--- config.mk ---
export PLATFORM = ihp-sg13g2
export DESIGN_NAME = multi_trigger_gen
export DESIGN_NICKNAME = d
export VERILOG_FILES = /design/src/rtl/multi_trigger_gen_pkg.sv /design/src/rtl/multi_trigger_gen_us_tick.sv /design/src/rtl/multi_trigger_gen.sv
export SDC_FILE = /design/constraint.sdc
export NUM_CORES = 1
export LEC_CHECK = 0
export ABC_AREA = 1
export BUFFER_PORTS_ARGS = -buffer_cell sg13g2_buf_2
export CAP_MARGIN = 10
export CORE_UTILIZATION = 61
export DETAILED_ROUTE_END_ITERATION = 8
export GPL_TIMING_DRIVEN = 0
export PLACE_DENSITY = 0.82
export SKIP_CTS_REPAIR_TIMING = 1
export SLEW_MARGIN = 20
export SYNTH_ARGS = -nofsm -noshare
export SYNTH_HDL_FRONTEND = slang
export SYNTH_SLANG_ARGS = --single-unit
--- constraint.sdc ---
create_clock -name clk -period 2.3 [get_ports clk]
set_input_delay 0.46 -clock clk [delete_from_list [all_inputs] [get_ports clk]]
set_output_delay 0.46 -clock clk [all_outputs]
set_load 0.05 [all_outputs]
--- src/rtl/multi_trigger_gen_pkg.sv ---
// Shared definitions for the multi-channel trigger generator: channel FSM
// states and the counter-width helper.
package multi_trigger_gen_pkg;

    typedef enum logic [1:0] {
        IDLE        = 2'd0,
        WAIT_READY  = 2'd1,
        PULSE       = 2'd2,
        WAIT_PERIOD = 2'd3
    } ch_state_t;

    // Bits needed to hold 0..n.
    function automatic int cnt_w(input int n);
        return (n < 1) ? 1 : $clog2(n + 1);
    endfunction

endpackage

--- src/rtl/multi_trigger_gen_us_tick.sv ---
// Microsecond prescaler: us_tick is high for one cycle out of every CLK_MHZ.
module us_tick_gen #(
    parameter int CLK_MHZ = 24
) (
    input  logic clk,
    input  logic rst_n,
    output logic us_tick
);
    localparam int PW = (CLK_MHZ > 1) ? $clog2(CLK_MHZ) : 1;
    localparam logic [PW-1:0] LAST = PW'(CLK_MHZ - 1);

    logic [PW-1:0] presc;

    assign us_tick = (presc == LAST);

    always_ff @(posedge clk or negedge rst_n) begin
        if (!rst_n)       presc <= '0;
        else if (us_tick) presc <= '0;
        else              presc <= presc + 1'b1;
    end
endmodule

--- src/rtl/multi_trigger_gen.sv ---
// N-channel periodic active-low trigger generator with per-channel ready
// gating, burst/continuous modes, missed-slot and burst-done flags.
module multi_trigger_gen
    import multi_trigger_gen_pkg::*;
#(
    parameter int CLK_MHZ     = 24,
    parameter int N_CH        = 2,
    parameter int T_US_INT    = 25000,
    parameter int T_US_TRIG   = 50,
    parameter int BURST_W     = 8,
    parameter int SYNC_STAGES = 2
) (
    input  logic               clk,
    input  logic               rst_n,
    input  logic               en,
    input  logic               start,
    input  logic [BURST_W-1:0] burst_len,
    input  logic [N_CH-1:0]    bin_n,
    input  logic [N_CH-1:0]    busy,
    output logic [N_CH-1:0]    trig_n,
    output logic [N_CH-1:0]    missed,
    output logic [N_CH-1:0]    done,
    output logic [N_CH-1:0]    active
);
    localparam int PCW = cnt_w(T_US_INT);
    localparam int WCW = cnt_w(T_US_TRIG);

    generate
        if (T_US_INT <= T_US_TRIG || CLK_MHZ < 1 || T_US_TRIG < 1 || SYNC_STAGES < 1) begin : g_bad_cfg
            $error("multi_trigger_gen: invalid timing parameters");
        end
    endgenerate

    // Async assert, synchronous release.
    logic [1:0] rst_sync;
    logic       rst_s;

    always_ff @(posedge clk or negedge rst_n) begin
        if (!rst_n) rst_sync <= '0;
        else        rst_sync <= {rst_sync[0], 1'b1};
    end
    assign rst_s = rst_sync[1];

    logic us_tick;

    us_tick_gen #(.CLK_MHZ(CLK_MHZ)) u_tick (
        .clk     (clk),
        .rst_n   (rst_s),
        .us_tick (us_tick)
    );

    // Idle levels of the pins (bin_n pulled up, busy pulled down) are the reset values.
    logic [SYNC_STAGES-1:0][N_CH-1:0] bin_sync, busy_sync;
    logic [N_CH-1:0]                  can_trig;

    always_ff @(posedge clk or negedge rst_s) begin
        if (!rst_s) begin
            bin_sync  <= '1;
            busy_sync <= '0;
        end else begin
            bin_sync[0]  <= bin_n;
            busy_sync[0] <= busy;
            for (int s = 1; s < SYNC_STAGES; s++) begin
                bin_sync[s]  <= bin_sync[s-1];
                busy_sync[s] <= busy_sync[s-1];
            end
        end
    end
    assign can_trig = ~bin_sync[SYNC_STAGES-1] & ~busy_sync[SYNC_STAGES-1];

    for (genvar i = 0; i < N_CH; i++) begin : g_ch
        ch_state_t          state, state_nx;
        logic [PCW-1:0]     pcnt, pcnt_nx;
        logic [WCW-1:0]     wcnt, wcnt_nx;
        logic [BURST_W-1:0] fired, fired_nx, target, target_nx, fired_inc;
        logic               trig_r, trig_nx, missed_r, missed_nx, done_r, done_nx;

        assign fired_inc = (&fired) ? fired : fired + 1'b1;

        always_ff @(posedge clk or negedge rst_s) begin
            if (!rst_s) begin
                state    <= IDLE;
                pcnt     <= '0;
                wcnt     <= '0;
                fired    <= '0;
                target   <= '0;
                trig_r   <= 1'b1;
                missed_r <= 1'b0;
                done_r   <= 1'b0;
            end else begin
                state    <= state_nx;
                pcnt     <= pcnt_nx;
                wcnt     <= wcnt_nx;
                fired    <= fired_nx;
                target   <= target_nx;
                trig_r   <= trig_nx;
                missed_r <= missed_nx;
                done_r   <= done_nx;
            end
        end

        // pcnt runs from each falling edge, so the period is measured start-to-start.
        always_comb begin
            state_nx  = state;
            pcnt_nx   = pcnt;
            wcnt_nx   = wcnt;
            fired_nx  = fired;
            target_nx = target;
            trig_nx   = trig_r;
            missed_nx = 1'b0;
            done_nx   = 1'b0;
            case (state)
                IDLE: if (start && en) begin
                    state_nx  = WAIT_READY;
                    target_nx = burst_len;
                    fired_nx  = '0;
                end
                WAIT_READY: if (us_tick) begin
                    if (!en) begin
                        state_nx = IDLE;
                    end else if (can_trig[i]) begin
                        state_nx = PULSE;
                        trig_nx  = 1'b0;
                        pcnt_nx  = '0;
                        wcnt_nx  = '0;
                    end
                end
                PULSE: if (us_tick) begin
                    pcnt_nx = pcnt + 1'b1;
                    wcnt_nx = wcnt + 1'b1;
                    if (wcnt == WCW'(T_US_TRIG - 1)) begin
                        trig_nx  = 1'b1;
                        fired_nx = fired_inc;
                        if (target != '0 && fired_inc == target) begin
                            state_nx = IDLE;
                            done_nx  = 1'b1;
                        end else if (!en) begin
                            state_nx = IDLE;
                        end else begin
                            state_nx = WAIT_PERIOD;
                        end
                    end
                end
                WAIT_PERIOD: if (us_tick) begin
                    pcnt_nx = pcnt + 1'b1;
                    if (!en) begin
                        state_nx = IDLE;
                    end else if (pcnt == PCW'(T_US_INT - 1)) begin
                        if (can_trig[i]) begin
                            state_nx = PULSE;
                            trig_nx  = 1'b0;
                            pcnt_nx  = '0;
                            wcnt_nx  = '0;
                        end else begin
                            state_nx  = WAIT_READY;
                            missed_nx = 1'b1;
                        end
                    end
                end
                default: state_nx = IDLE;
            endcase
        end

        assign trig_n[i] = trig_r;
        assign missed[i] = missed_r;
        assign done[i]   = done_r;
        assign active[i] = (state != IDLE);
    end
endmodule
# --- Word-level counts from Yosys, hierarchy flattened ---
# Index checks and enable logic that the tools add are counted.
classes:
  n_mux: 104
  eq_ne: 35
  bitwise: 3
  n_reduce_logical: 27
  n_addsub: 7
ops:
  columns: ["cell", "count"]
  rows:
  - ["$mux W15", 16]
  - ["$pmux W15 S3", 2]
  - ["$mux W6", 14]
  - ["$mux W8", 7]
  - ["$mux W2", 22]
  - ["$pmux W6 S3", 2]
  - ["$mux W1", 34]
  - ["$pmux W8 S2", 2]
  - ["$reduce_and A8 Y1", 4]
  - ["$add A15 B1 Y15 const B", 2]
  - ["$eq A15 B15 Y1 const B", 2]
  - ["$reduce_and A7 Y1", 4]
  - ["$ne A2 B2 Y1 const B", 12]
  - ["$add A8 B1 Y8 const B", 2]
  - ["$eq A8 B8 Y1", 2]
  - ["$pmux W2 S4", 2]
  - ["$reduce_bool A8 Y1", 2]
  - ["$add A6 B1 Y6 const B", 2]
  - ["$eq A6 B6 Y1 const B", 2]
  - ["$ne A2 B1 Y1 const B", 6]
  - ["$ne A3 B3 Y1 const B", 4]
  - ["$reduce_and A6 Y1", 2]
  - ["$eq A2 B2 Y1 const B", 4]
  - ["$reduce_and A4 Y1", 2]
  - ["12 further kinds", 23]
word_totals:
  input_bits: 16
  ff_bits: 99
  output_inout_bits: 8

# --- Longest topological paths before layout ---
# Gate-level depths: netlist of the first run.
logic_depth:
  depth_word: 8
  depth_mapped: 14
  mapped_depth_nobuf: 13

# --- By module ---
# From an unflattened synthesis of the first run, not the netlist that was laid out.
hier_totals:
  cells_unflattened: 622
  hier_area_um2: 9207.6
modules_own_cells:
  columns: ["module", "seq_area_each_um2", "cells_per_inst", "instances", "area_each_um2"]
  rows:
  - ["multi_trigger_gen", 4604.9, 601, 1, 8817.5]
  - ["us_tick_gen", 244.9, 21, 1, 390.1]

# --- Least setup slack after synthesis of the first run ---
# Ideal clock, no wire load.
synth_path:
  path_type: "input -> register"
  start: "input en"
  end: "register g_ch[1].pcnt[10]"
  t_arrival_ns: 1.323
  required_time_ns: 2.180
  slack_ns: 0.857
  cell_stages: 9
  cell_sequence: "buf_1 inv_1 a21oi_1 inv_1 a21oi_2 inv_2 a21oi_1 nand2b_1 nand2b_1"
synth_via:
  elab_chain_len: 3
synth_rtl:
  columns: ["element", "line", "source"]
  rows:
  - ["start, declared", "multi_trigger_gen.sv:15", "input logic en,"]
  - ["$mux W15", "multi_trigger_gen.sv:146", "if (!en) begin"]
  - ["$mux W15", "multi_trigger_gen.sv:144", "WAIT_PERIOD: if (us_tick) begin"]
  - ["$pmux W15 S3", "multi_trigger_gen.sv:112", "case (state)"]
  - ["end signal, assigned", "multi_trigger_gen.sv:92", "pcnt <= pcnt_nx;"]
  - ["end, declared", "multi_trigger_gen.sv:73", "logic [PCW-1:0] pcnt, pcnt_nx;"]
# Several ways; a longest one is shown, not always the timed one. The select of a mux whose other input is x is not followed.
# A chain may end at the register's enable or synchronous reset.

# --- Final worst setup path of the first run ---
layout_path:
  start: "register u_tick.presc[1]"
  end: "register g_ch[0].pcnt[5]"
layout_via:
  elab_chain_len: 3
layout_rtl:
  columns: ["element", "line", "source"]
  rows:
  - ["start, declared", "multi_trigger_gen_us_tick.sv:12", "logic [PW-1:0] presc;"]
  - ["start signal, assigned", "multi_trigger_gen_us_tick.sv:19", "else presc <= presc + 1'b1;"]
  - ["$eq A5 B5 Y1 *", "multi_trigger_gen_us_tick.sv:14", "assign us_tick = (presc == LAST);"]
  - ["$ne A2 B1 Y1 (no source line)", null, null]
  - ["$reduce_and A6 Y1 (no source line) *", null, null]
  - ["end signal, assigned", "multi_trigger_gen.sv:92", null]
  - ["end, declared", "multi_trigger_gen.sv:73", null]
# Mark *: on every way between the ends. The rest lies on a longest branch, timed or not.

==> metrics, run 1 <==
actual slew at the worst max-slew pin=0.355 ns; arrival time worst endpoint=2.10 ns; total routed wirelength=14600 microns; nature of the critical path startpoint=flop; Sequential cell area=4850 sq um; Max VDD drop=11.9 mV; clock sink total=99; initial antenna violation count=0; starting utilization of the core area=0.623; final instance area=10100 sq um; CTS HTree Levels=4; post-detailed-route via-to-cell ratio=6.09; FF+latch count, synth=99; largest net degree at the start of global routing=17; leading cell type in the layout, fill and taps excluded=sg13g2_inv_1; Final Hold Fails=0; Detail Placement HPWL=11300 microns; final net count=703; I/O Buffers=22; clock tree root driver cell=sg13g2_buf_4; wire length of the first global-routing pass=24700 microns; number of nets with antenna violations after detailed routing=0; Yosys Warn Count=1; unrepaired setup endpoints after global routing=false; max capacitance violation total=0; worst min path class=reg -> reg; Inst Count DP=668; smallest hold slack=0.195 ns; Metal2 Track Usage GR=0.223; die extent in y=158 microns; floorplan core area=14900 sq um; Horiz. Die Dim=158 microns; non-filler cells, final=698; crit-path max FO=8; area overhead of the layout relative to synthesis=9.19%; outcome=complete, but fails checks; part of the cycle the worst path needs=0.822; boundary pin count=24; commonest cells after routing, fill and taps aside=sg13g2_inv_1 (102), sg13g2_dfrbpq_1 (99), sg13g2_nand2_1 (87); number of max-fanout violations in the final report=1; total via count in the routed design=4249; GRT Util Overall=0.0850; DIE AREA=25000 sq um; share of the core filled with cells in the final layout=0.681; Worst Clk Skew=0.00624 ns; start-to-end type of the worst setup path=reg -> reg; post-synth design cell area=9260 sq um; Metal4 track demand over resource in global routing=0; vias in the first global route=4209; register area share after synthesis=0.524; leak pwr=351 nW; crit path capture type=flop; area occupied by multi-input gates=3710 sq um; GR Layer Usage Metal3=0.127; drt drc=0; number of tap cells inserted=0; failing checks=max-fanout violations; total grt overflow=0; most congested layer reported by global routing=Metal2; worst-skew pair later-pin latency=0.34 ns; area post-placement=9650 sq um; Worst EP required=2.51 ns; minimum clock period=1.89 ns; maximum buffer depth of the clock tree=2; post-route setup slack=0.410 ns; relative max-transition margin=0.858; TritonCTS clock tree=done; Iteration-0 DRC Markers=211; setup slack after placement=0.350 ns; first drt pass iteration count=4; synthesized instance count=620; Avg Cell Area, Syn=14.9 sq um; PD cells=522 nW/um^2; total clock buffers created by CTS=17; clock slew at the register clock pins of the worst setup and hold paths=0.04 ns; number of nets produced by synthesis=636; routability cong.=0.470; fraction of layout cells with a size suffix above 1=0.109; final routed wire length divided by cell count=20.9 microns; post-synth cell types=32; Rows=32; count of inserted antenna diode cells=0; number of fillers in the final layout=706; Finish-stage setup viols=0; final number of max-transition violations=0; FMAX=529 MHz
sequential cells by signal (all words and copies together) (netlist names):
name / cells
g_ch.target: 16
g_ch.done_r: 2
g_ch.wcnt: 12
busy_sync: 4
rst_sync: 2
g_ch.state: 4
g_ch.pcnt: 30
g_ch.missed_r: 2
g_ch.trig_r: 2
u_tick.presc: 5
g_ch.fired: 16
bin_sync: 4
path summary, 6_finish.rpt:
check                           startpoint           endpoint  slack (ns)  cells after the start
max                        u_tick.presc[1]    g_ch[0].pcnt[5]        0.41                     14
min                            bin_sync[0]        bin_sync[2]        0.19                      0
max in group asynchronous      rst_sync[1]  g_ch[0].target[1]        1.16                      4
min in group asynchronous            rst_n        rst_sync[0]        0.29                      1
max reg2reg                u_tick.presc[1]    g_ch[0].pcnt[5]        0.41                     14
min reg2reg                    bin_sync[0]        bin_sync[2]        0.19                      0
metrics by stage:
step                      TNS [ns]  total power [W]
final                            0          0.00528
after global routing             0          0.00556
after CTS                        0          0.00530
after detailed placement         0          0.00431
after global placement      -22.57          0.00425
after floorplan                  0          0.00404
cell usage after synthesis:
cell type        number  area [sq um]
sg13g2_dfrbpq_1      99          4850
sg13g2_and3_1         2          25.4
sg13g2_inv_1         89           484
sg13g2_xor2_1         4          58.1
sg13g2_nand2b_1      12           109
sg13g2_nor2_1        75           544
sg13g2_buf_4          3          43.5
sg13g2_nand3b_1       6          76.2
sg13g2_nor2b_2        2          25.4
sg13g2_a21oi_1       53           481
sg13g2_inv_2          6          43.5
sg13g2_inv_4          1          10.9
sg13g2_o21ai_1       47           426
sg13g2_nand2_1       87           631
sg13g2_nand4_1       10           109
sg13g2_nor3_2         6          98.0
sg13g2_nand3_1       34           308
sg13g2_nor3_1         7          63.5
sg13g2_nor4_2         1          21.8
sg13g2_nand2_2        9          98.0
sg13g2_buf_1         14           102
sg13g2_nor2b_1        4          36.3
sg13g2_a22oi_1       11           119
sg13g2_and2_1         4          36.3
sg13g2_xnor2_1       13           189
sg13g2_mux2_1         4          72.6
sg13g2_a21oi_2        5          72.6
sg13g2_buf_2          1          9.07
sg13g2_nor2_2         3          32.7
sg13g2_tiehi          1          7.26
sg13g2_nor4_1         5          54.4
sg13g2_a21o_1         2          25.4
cell type report:
class,instances,share of cell area
tie,1,0.000717
clock inverter,13,0.00700
sequential,99,0.479
buffer,18,0.0152
timing repair buffer,48,0.0384
multi-input combinational,406,0.367
clock buffer,17,0.0387
inverter,96,0.0533
per-layer routing:
metal	vias to the layer above	routed length (microns)
Metal5	-	42
Metal2	1894	7820
Metal1	2230	-
Metal4	6	587
Metal3	119	6100
critical path: stages (launching register included):
cell and delay (ns):
sg13g2_dfrbpq_1 0.20, sg13g2_nand2_1 0.10, sg13g2_nor2b_2 0.10, sg13g2_and2_1 0.12
sg13g2_nand2_1 0.08, sg13g2_buf_4 0.10, sg13g2_buf_1 0.16, sg13g2_a21oi_1 0.13
sg13g2_inv_1 0.07, sg13g2_a21oi_2 0.08, sg13g2_buf_1 0.19, sg13g2_inv_4 0.05
sg13g2_buf_1 0.15, sg13g2_nor2b_2 0.14, sg13g2_a22oi_1 0.09
where the power goes:
group	internal, W	switching, W
logic	0.000431	0.000687
registers	0.00299	0.000206
clock network	0.000542	0.000426
total	0.00396	0.00132
kinds of logic (layout without fill, tap and decap cells):
family                    Yosys count  after routing  synth area share
and+or+nand+nor                   267            267             0.245
muxes                               4              4           0.00783
buffers and inverters             114            192            0.0748
xor gates and xnor gates           17             17            0.0266
other                               1              1          0.000783
DFF                                99             99             0.524
AOI/OAI and AO/OA                 118            118             0.121
(Power assumes the default switching activity.)
==> inputs of run 2 (changes only) <==
Clock period 2.3 ns to 1.8 ns, I/O delays scaled along.
==> run 2 against run 1 <==
Net effect:
- the run still ends with max-fanout violations unresolved
- first-iteration DRC count increased by 30%
- die area stayed put
- wire length is 7.2% higher
- register-to-register slack got worse by 0.27 ns
- count of clock-buffer cells in the layout is 2 higher
==> metrics, run 2 (synthesis results as in run 1) <==
leak pwr=346 nW (-1.5%); TritonCTS clock tree=done; routability cong.=0.470 (about the same); final routed wire length divided by cell count=22.1 microns (+6.0%); final net count=709 (+0.85%); clock network fraction of total power=0.186 (+0.003); Metal4 track demand over resource in global routing=0.00275 (+0.00275); Max VDD drop=9.32 mV (-22%); area occupied by multi-input gates=3730 sq um (+0.44%); clock slew at the register clock pins of the worst setup and hold paths=0.04 ns (about the same); number of nets with antenna violations after detailed routing=0 (unchanged); drt drc=0 (unchanged); floorplan core area=14900 sq um (unchanged); part of the power in registers=0.600 (-0.005); clock sink total=99 (unchanged); most congested layer reported by global routing=Metal2; post-detailed-route via-to-cell ratio=6.27 (+3.0%); number of fillers in the final layout=702 (-0.57%); Metal2 Track Usage GR=0.242 (+0.0189); GRT Util Overall=0.0895 (+0.00451); final number of max-transition violations=0 (unchanged); part of the cycle the worst path needs=0.924 (+0.102); Worst EP required=2.02 ns (-0.49 ns); actual slew at the worst max-slew pin=0.359 ns (+0.00327 ns); Iteration-0 DRC Markers=275 (+30%); Horiz. Die Dim=158 microns (unchanged); outcome=complete, but fails checks; first drt pass iteration count=5 (+1); minimum clock period=1.66 ns (-0.227 ns); max incr delay on CP=0.22 ns (+0.02 ns); CTS HTree Levels=4 (unchanged); share of the core filled with cells in the final layout=0.687 (+0.00684); switching fraction of total power=0.254 (+0.00390); worst min path class=in -> reg; FMAX=601 MHz (+14%); nature of the critical path startpoint=flop; PD cells=666 nW/um^2 (+28%); count of inserted antenna diode cells=0 (unchanged); Cell Int Power=0.00508 W (+28%); setup slack after placement=-0.0859 ns (-0.436 ns); starting utilization of the core area=0.623 (unchanged); top register by number of flip-flops=g_ch.pcnt; total power consumption of the routed design=0.00680 W (+29%); I/O Buffers=22 (unchanged); boundary pin count=24 (unchanged); start-to-end type of the worst setup path=reg -> reg; crit-path max FO=8 (unchanged); wire length of the first global-routing pass=25800 microns (+4.5%); Worst Clk Skew=0.00567 ns (-0.000574 ns); total routed wirelength=15600 microns (+7.2%); GR Layer Usage Metal3=0.126 (-0.000858); total via count in the routed design=4427 (+4.2%); Worst path slowest cell=sg13g2_dfrbpq_1; clock tree root driver cell=sg13g2_buf_4; vias in the first global route=4246 (+0.88%); die extent in y=158 microns (unchanged); leading cell type in the layout, fill and taps excluded=sg13g2_inv_1; maximum buffer depth of the clock tree=2 (unchanged); DIE AREA=25000 sq um (unchanged); flip-flop count of the largest register, all copies and words added=30 (unchanged); commonest cells after routing, fill and taps aside=sg13g2_inv_1 (102), sg13g2_dfrbpq_1 (98), sg13g2_nand2_1 (86); total clock buffers created by CTS=17 (unchanged); Finish-stage setup viols=0 (unchanged); relative max-transition margin=0.857 (-0.00131); largest registers=g_ch.pcnt (30), g_ch.fired (16), g_ch.target (16); worst-skew pair later-pin latency=0.34 ns (about the same); number of tap cells inserted=0 (unchanged); failing checks=max-fanout violations; Rows=32 (unchanged); initial antenna violation count=0 (unchanged); Final Hold Fails=0 (unchanged); arrival time worst endpoint=1.88 ns (-0.22 ns); max capacitance violation total=0 (unchanged); largest net degree at the start of global routing=17 (unchanged); total grt overflow=0 (unchanged); number of max-fanout violations in the final report=1 (unchanged); Sequential cell area=4850 sq um (about the same); post-route setup slack=0.137 ns (-0.273 ns); area overhead of the layout relative to synthesis=10.3%; fraction of layout cells with a size suffix above 1=0.123 (+0.0143); Detail Placement HPWL=11900 microns (+4.8%); crit path capture type=flop; power share of the combinational group=0.214 (+0.002); switching power of the nets=0.00172 W (+31%); Critical Path, Cell by Cell=nand2_2, nor2b_2, and2_1, nand2_1, buf_4, buf_2, a21oi_2, inv_1, a21oi_2, buf_8, inv_4, buf_2, nor2b_2, a22oi_1
==> run 2: cell types whose count changed in the layout (fill, tap and decap cells not counted), sizes merged <==
cell  before  now
buf       83   91
==> run 2: critical path: cells and delay by family, from the launching register on <==
family	cells	cell delay [ns]
AO/OA/AOI/OAI	3	0.29
flip-flops	1	0.22
buffers and inverters	6	0.55
AND/OR/NAND/NOR	5	0.49
==> run 2: final timing paths <==
path,start,endpoint,slack (ns),cells past startpoint
min reg2reg,bin_sync[0],bin_sync[2],0.19,0
min in group asynchronous,rst_n,rst_sync[1],0.18,1
max,u_tick.presc[0],g_ch[0].pcnt[5],0.14,14
max in group asynchronous,rst_sync[1],bin_sync[1],0.66,4
max reg2reg,u_tick.presc[0],g_ch[0].pcnt[5],0.14,14
min,busy[1],busy_sync[1],0.10,1
==> run 2: routing by layer <==
layer | vias up | wire (microns)
Metal3 | 158 | 6240
Metal5 | - | 0
Metal2 | 2017 | 8570
Metal4 | 0 | 798
Metal1 | 2252 | -
==> run 2: power groups by stage <==
stage | registers [W] | clock network (W) | logic (W)
after CTS | 0.00408 | 0.00128 | 0.00144
after detailed placement | 0.00411 | 0 | 0.00142
after global routing | 0.00413 | 0.00137 | 0.00163
after global placement | 0.00412 | 0 | 0.00130
after floorplan | 0.00406 | 0 | 0.00110
final | 0.00408 | 0.00126 | 0.00146
==> run 2: cell type report <==
type,count,share of cell area
plain buffers,18,0.0151
clock buffers,19,0.0398
clock inverters,13,0.00693
inverters,96,0.0527
multi-input cells,406,0.365
flip-flops and latches,99,0.475
tie cells,1,0.000710
repair buffers,54,0.0448
==> run 2: stage by stage <==
stage	hold slack [ns]	instance area [sq um]	instances	setup TNS, ns
after floorplan	0.184	9270	620	0
after detailed placement	0.184	9650	668	-0.666
after global routing	0.0657	10200	706	-0.0602
after CTS	0.0852	10100	700	-0.769
after global placement	0.184	9470	642	0
final	0.102	10200	706	0
==> inputs of run 3 (changes only) <==
Settings changed: CORE_UTILIZATION 61 to 45, PLACE_DENSITY 0.82 to not set.
==> run 3 against run 2 <==
Net effect:
- the flow still finishes with violations (max-fanout violations)
- count of clock-buffer cells in the layout is 2 lower
- cell area rose by 3.2%
- fmax shrank 0.46%
- first-iteration DRC count decreased by 21%
- combinational power about the same
- clock power is 61% higher
- sequential power about the same
- flip-flop and latch count unchanged
- non-clock buffer count decreased by 2
- worst hold slack improved by 0.047 ns
- core utilization shrank 16 points
- highest routed layer is now Metal5
==> metrics, run 3 (synthesis results as in run 1) <==
number of tap cells inserted=0 (unchanged); total clock buffers created by CTS=17 (unchanged); largest net degree at the start of global routing=17 (unchanged); outcome=complete, but fails checks; Iteration-0 DRC Markers=218 (-21%); flip-flop count of the largest register, all copies and words added=30 (unchanged); die extent in y=178 microns (+13%); Final Hold Fails=0 (unchanged); count of inserted antenna diode cells=0 (unchanged); final routed wire length divided by cell count=21.7 microns (-1.8%); final net count=707 (-0.28%); clock tree root driver cell=sg13g2_buf_8; CTS HTree Levels=4 (unchanged); clock slew at the register clock pins of the worst setup and hold paths=0.03 ns (about the same); Worst Clk Skew=0.0114 ns (+0.00569 ns); fraction of layout cells with a size suffix above 1=0.125 (+0.00213); boundary pin count=24 (unchanged); first drt pass iteration count=4 (-1); number of max-fanout violations in the final report=1 (unchanged); Finish-stage setup viols=0 (unchanged); leading cell type in the layout, fill and taps excluded=sg13g2_inv_1; post-detailed-route via-to-cell ratio=6.00 (-4.2%); TritonCTS clock tree=done; max capacitance violation total=0 (unchanged); max incr delay on CP=0.23 ns (about the same); Rows=37 (+16%); relative max-transition margin=0.862 (+0.00519); nature of the critical path startpoint=flop; starting utilization of the core area=0.463 (-0.160); floorplan core area=20000 sq um (+35%); Worst EP required=1.97 ns (-0.05 ns); area overhead of the layout relative to synthesis=13.8%; maximum buffer depth of the clock tree=2 (unchanged); leak pwr=650 nW (+88%); total routed wirelength=15200 microns (-2.3%); crit-path max FO=8 (unchanged); crit path capture type=flop; FMAX=599 MHz (-0.46%); top register by number of flip-flops=g_ch.pcnt; Critical Path, Cell by Cell=nand3_1, nor2_2, nand2_1, nor2_1, nand3_1, buf_4, buf_2, nand2_1, nor2_1, nor2_1, nand3_1, nor2_1, nand2_2, nand2_1, a21oi_1; Max VDD drop=21.6 mV (+130%); PD cells=715 nW/um^2 (+7.3%); Worst path slowest cell=sg13g2_dfrbpq_1; largest registers=g_ch.pcnt (30), g_ch.fired (16), g_ch.target (16); vias in the first global route=4228 (-0.42%); Critical Path Most Common Cell=sg13g2_nor2_1; arrival time worst endpoint=1.84 ns (-0.04 ns); drt drc=0 (unchanged); minimum clock period=1.67 ns (+0.00764 ns); worst min path class=in -> reg; total via count in the routed design=4215 (-4.8%); Detail Placement HPWL=11700 microns (-1.7%); critical path's top delay family=simple AND/OR/NAND/NOR gates; total grt overflow=0 (unchanged); worst-skew pair later-pin latency=0.30 ns (-0.04 ns); Inst Count DP=668 (unchanged); initial antenna violation count=0 (unchanged); routability cong.=0.478 (+1.8%); share of the core filled with cells in the final layout=0.527 (-0.161); final number of max-transition violations=0 (unchanged); part of the cycle the worst path needs=0.928 (+0.00425); clock sink total=99 (unchanged); commonest cells after routing, fill and taps aside=sg13g2_inv_1 (101), sg13g2_dfrbpq_1 (98), sg13g2_nand2_1 (85); non-filler cells, final=702 (-0.57%); actual slew at the worst max-slew pin=0.345 ns (-0.0130 ns); Buffers & Inverters on Critical Path=2 (-4); Horiz. Die Dim=178 microns (+13%); failing checks=max-fanout violations; DIE AREA=31900 sq um (+27%); GRT Util Overall=0.0674 (-0.0220); number of nets with antenna violations after detailed routing=0 (unchanged); I/O Buffers=22 (unchanged); start-to-end type of the worst setup path=reg -> reg; wire length of the first global-routing pass=25000 microns (-3.1%)
-- run 3: worst register-to-register path, stage delays in order (launching register included) --
cell	delay [ns]
sg13g2_dfrbpq_1	0.23
sg13g2_nand3_1	0.21
sg13g2_nor2_2	0.12
sg13g2_nand2_1	0.09
sg13g2_nor2_1	0.07
sg13g2_nand3_1	0.08
sg13g2_buf_4	0.10
sg13g2_buf_2	0.11
sg13g2_nand2_1	0.07
sg13g2_nor2_1	0.04
sg13g2_nor2_1	0.07
sg13g2_nand3_1	0.08
sg13g2_nor2_1	0.09
sg13g2_nand2_2	0.07
sg13g2_nand2_1	0.06
sg13g2_a21oi_1	0.07
-- run 3: area by class of cell --
type / count / area, sq um
fillers: 1116 / 9470
flip-flops and latches: 99 / 4850
multi-input cells: 406 / 3740
clock buffers: 17 / 749
inverters: 96 / 541
repair buffers: 52 / 430
plain buffers: 18 / 154
clock inverters: 13 / 70.8
tie cells: 1 / 7.26
-- run 3: stage by stage --
stage	power, W	cell area (sq um)	hold slack (ns)	TNS (ns)	setup slack [ns]
after global routing	0.00790	10500	0.125	-0.0796	-0.0453
after global placement	0.00544	9470	0.185	0	0.0774
after floorplan	0.00516	9270	0.184	0	0.452
final	0.00753	10500	0.149	0	0.129
after CTS	0.00757	10500	0.130	0	0.00236
after detailed placement	0.00552	9650	0.185	-0.0466	-0.0189
-- run 3: power breakdown --
group / internal, W / switching, W
clock: 0.00135 / 0.000674
combinational: 0.000551 / 0.000878
sequential: 0.00383 / 0.000250
total: 0.00573 / 0.00180
-- run 3: routing by layer --
| layer | wire [microns] | part of all wire | GRT usage | vias to the layer above |
|---|---|---|---|---|
| Metal5 | 4 | 0.00026 | 0 | - |
| Metal4 | 505 | 0.033 | 0.00114 | 4 |
| Metal3 | 6560 | 0.43 | 0.107 | 91 |
| Metal2 | 8170 | 0.54 | 0.168 | 1878 |
| Metal1 | - | - | - | 2242 |
-- run 3: final timing paths --
kind                                          to        startpoint  slack [ns]  cells after the start
worst max-delay path            g_ch[1].state[1]  g_ch[1].fired[0]        0.13                     15
worst min-delay path                busy_sync[0]           busy[0]        0.15                      1
worst max register to register  g_ch[1].state[1]  g_ch[1].fired[0]        0.13                     15
worst min register to register       bin_sync[2]       bin_sync[0]        0.19                      0
max in group asynchronous       g_ch[1].fired[2]       rst_sync[1]        0.90                      3
min in group asynchronous            rst_sync[1]             rst_n        0.23                      1
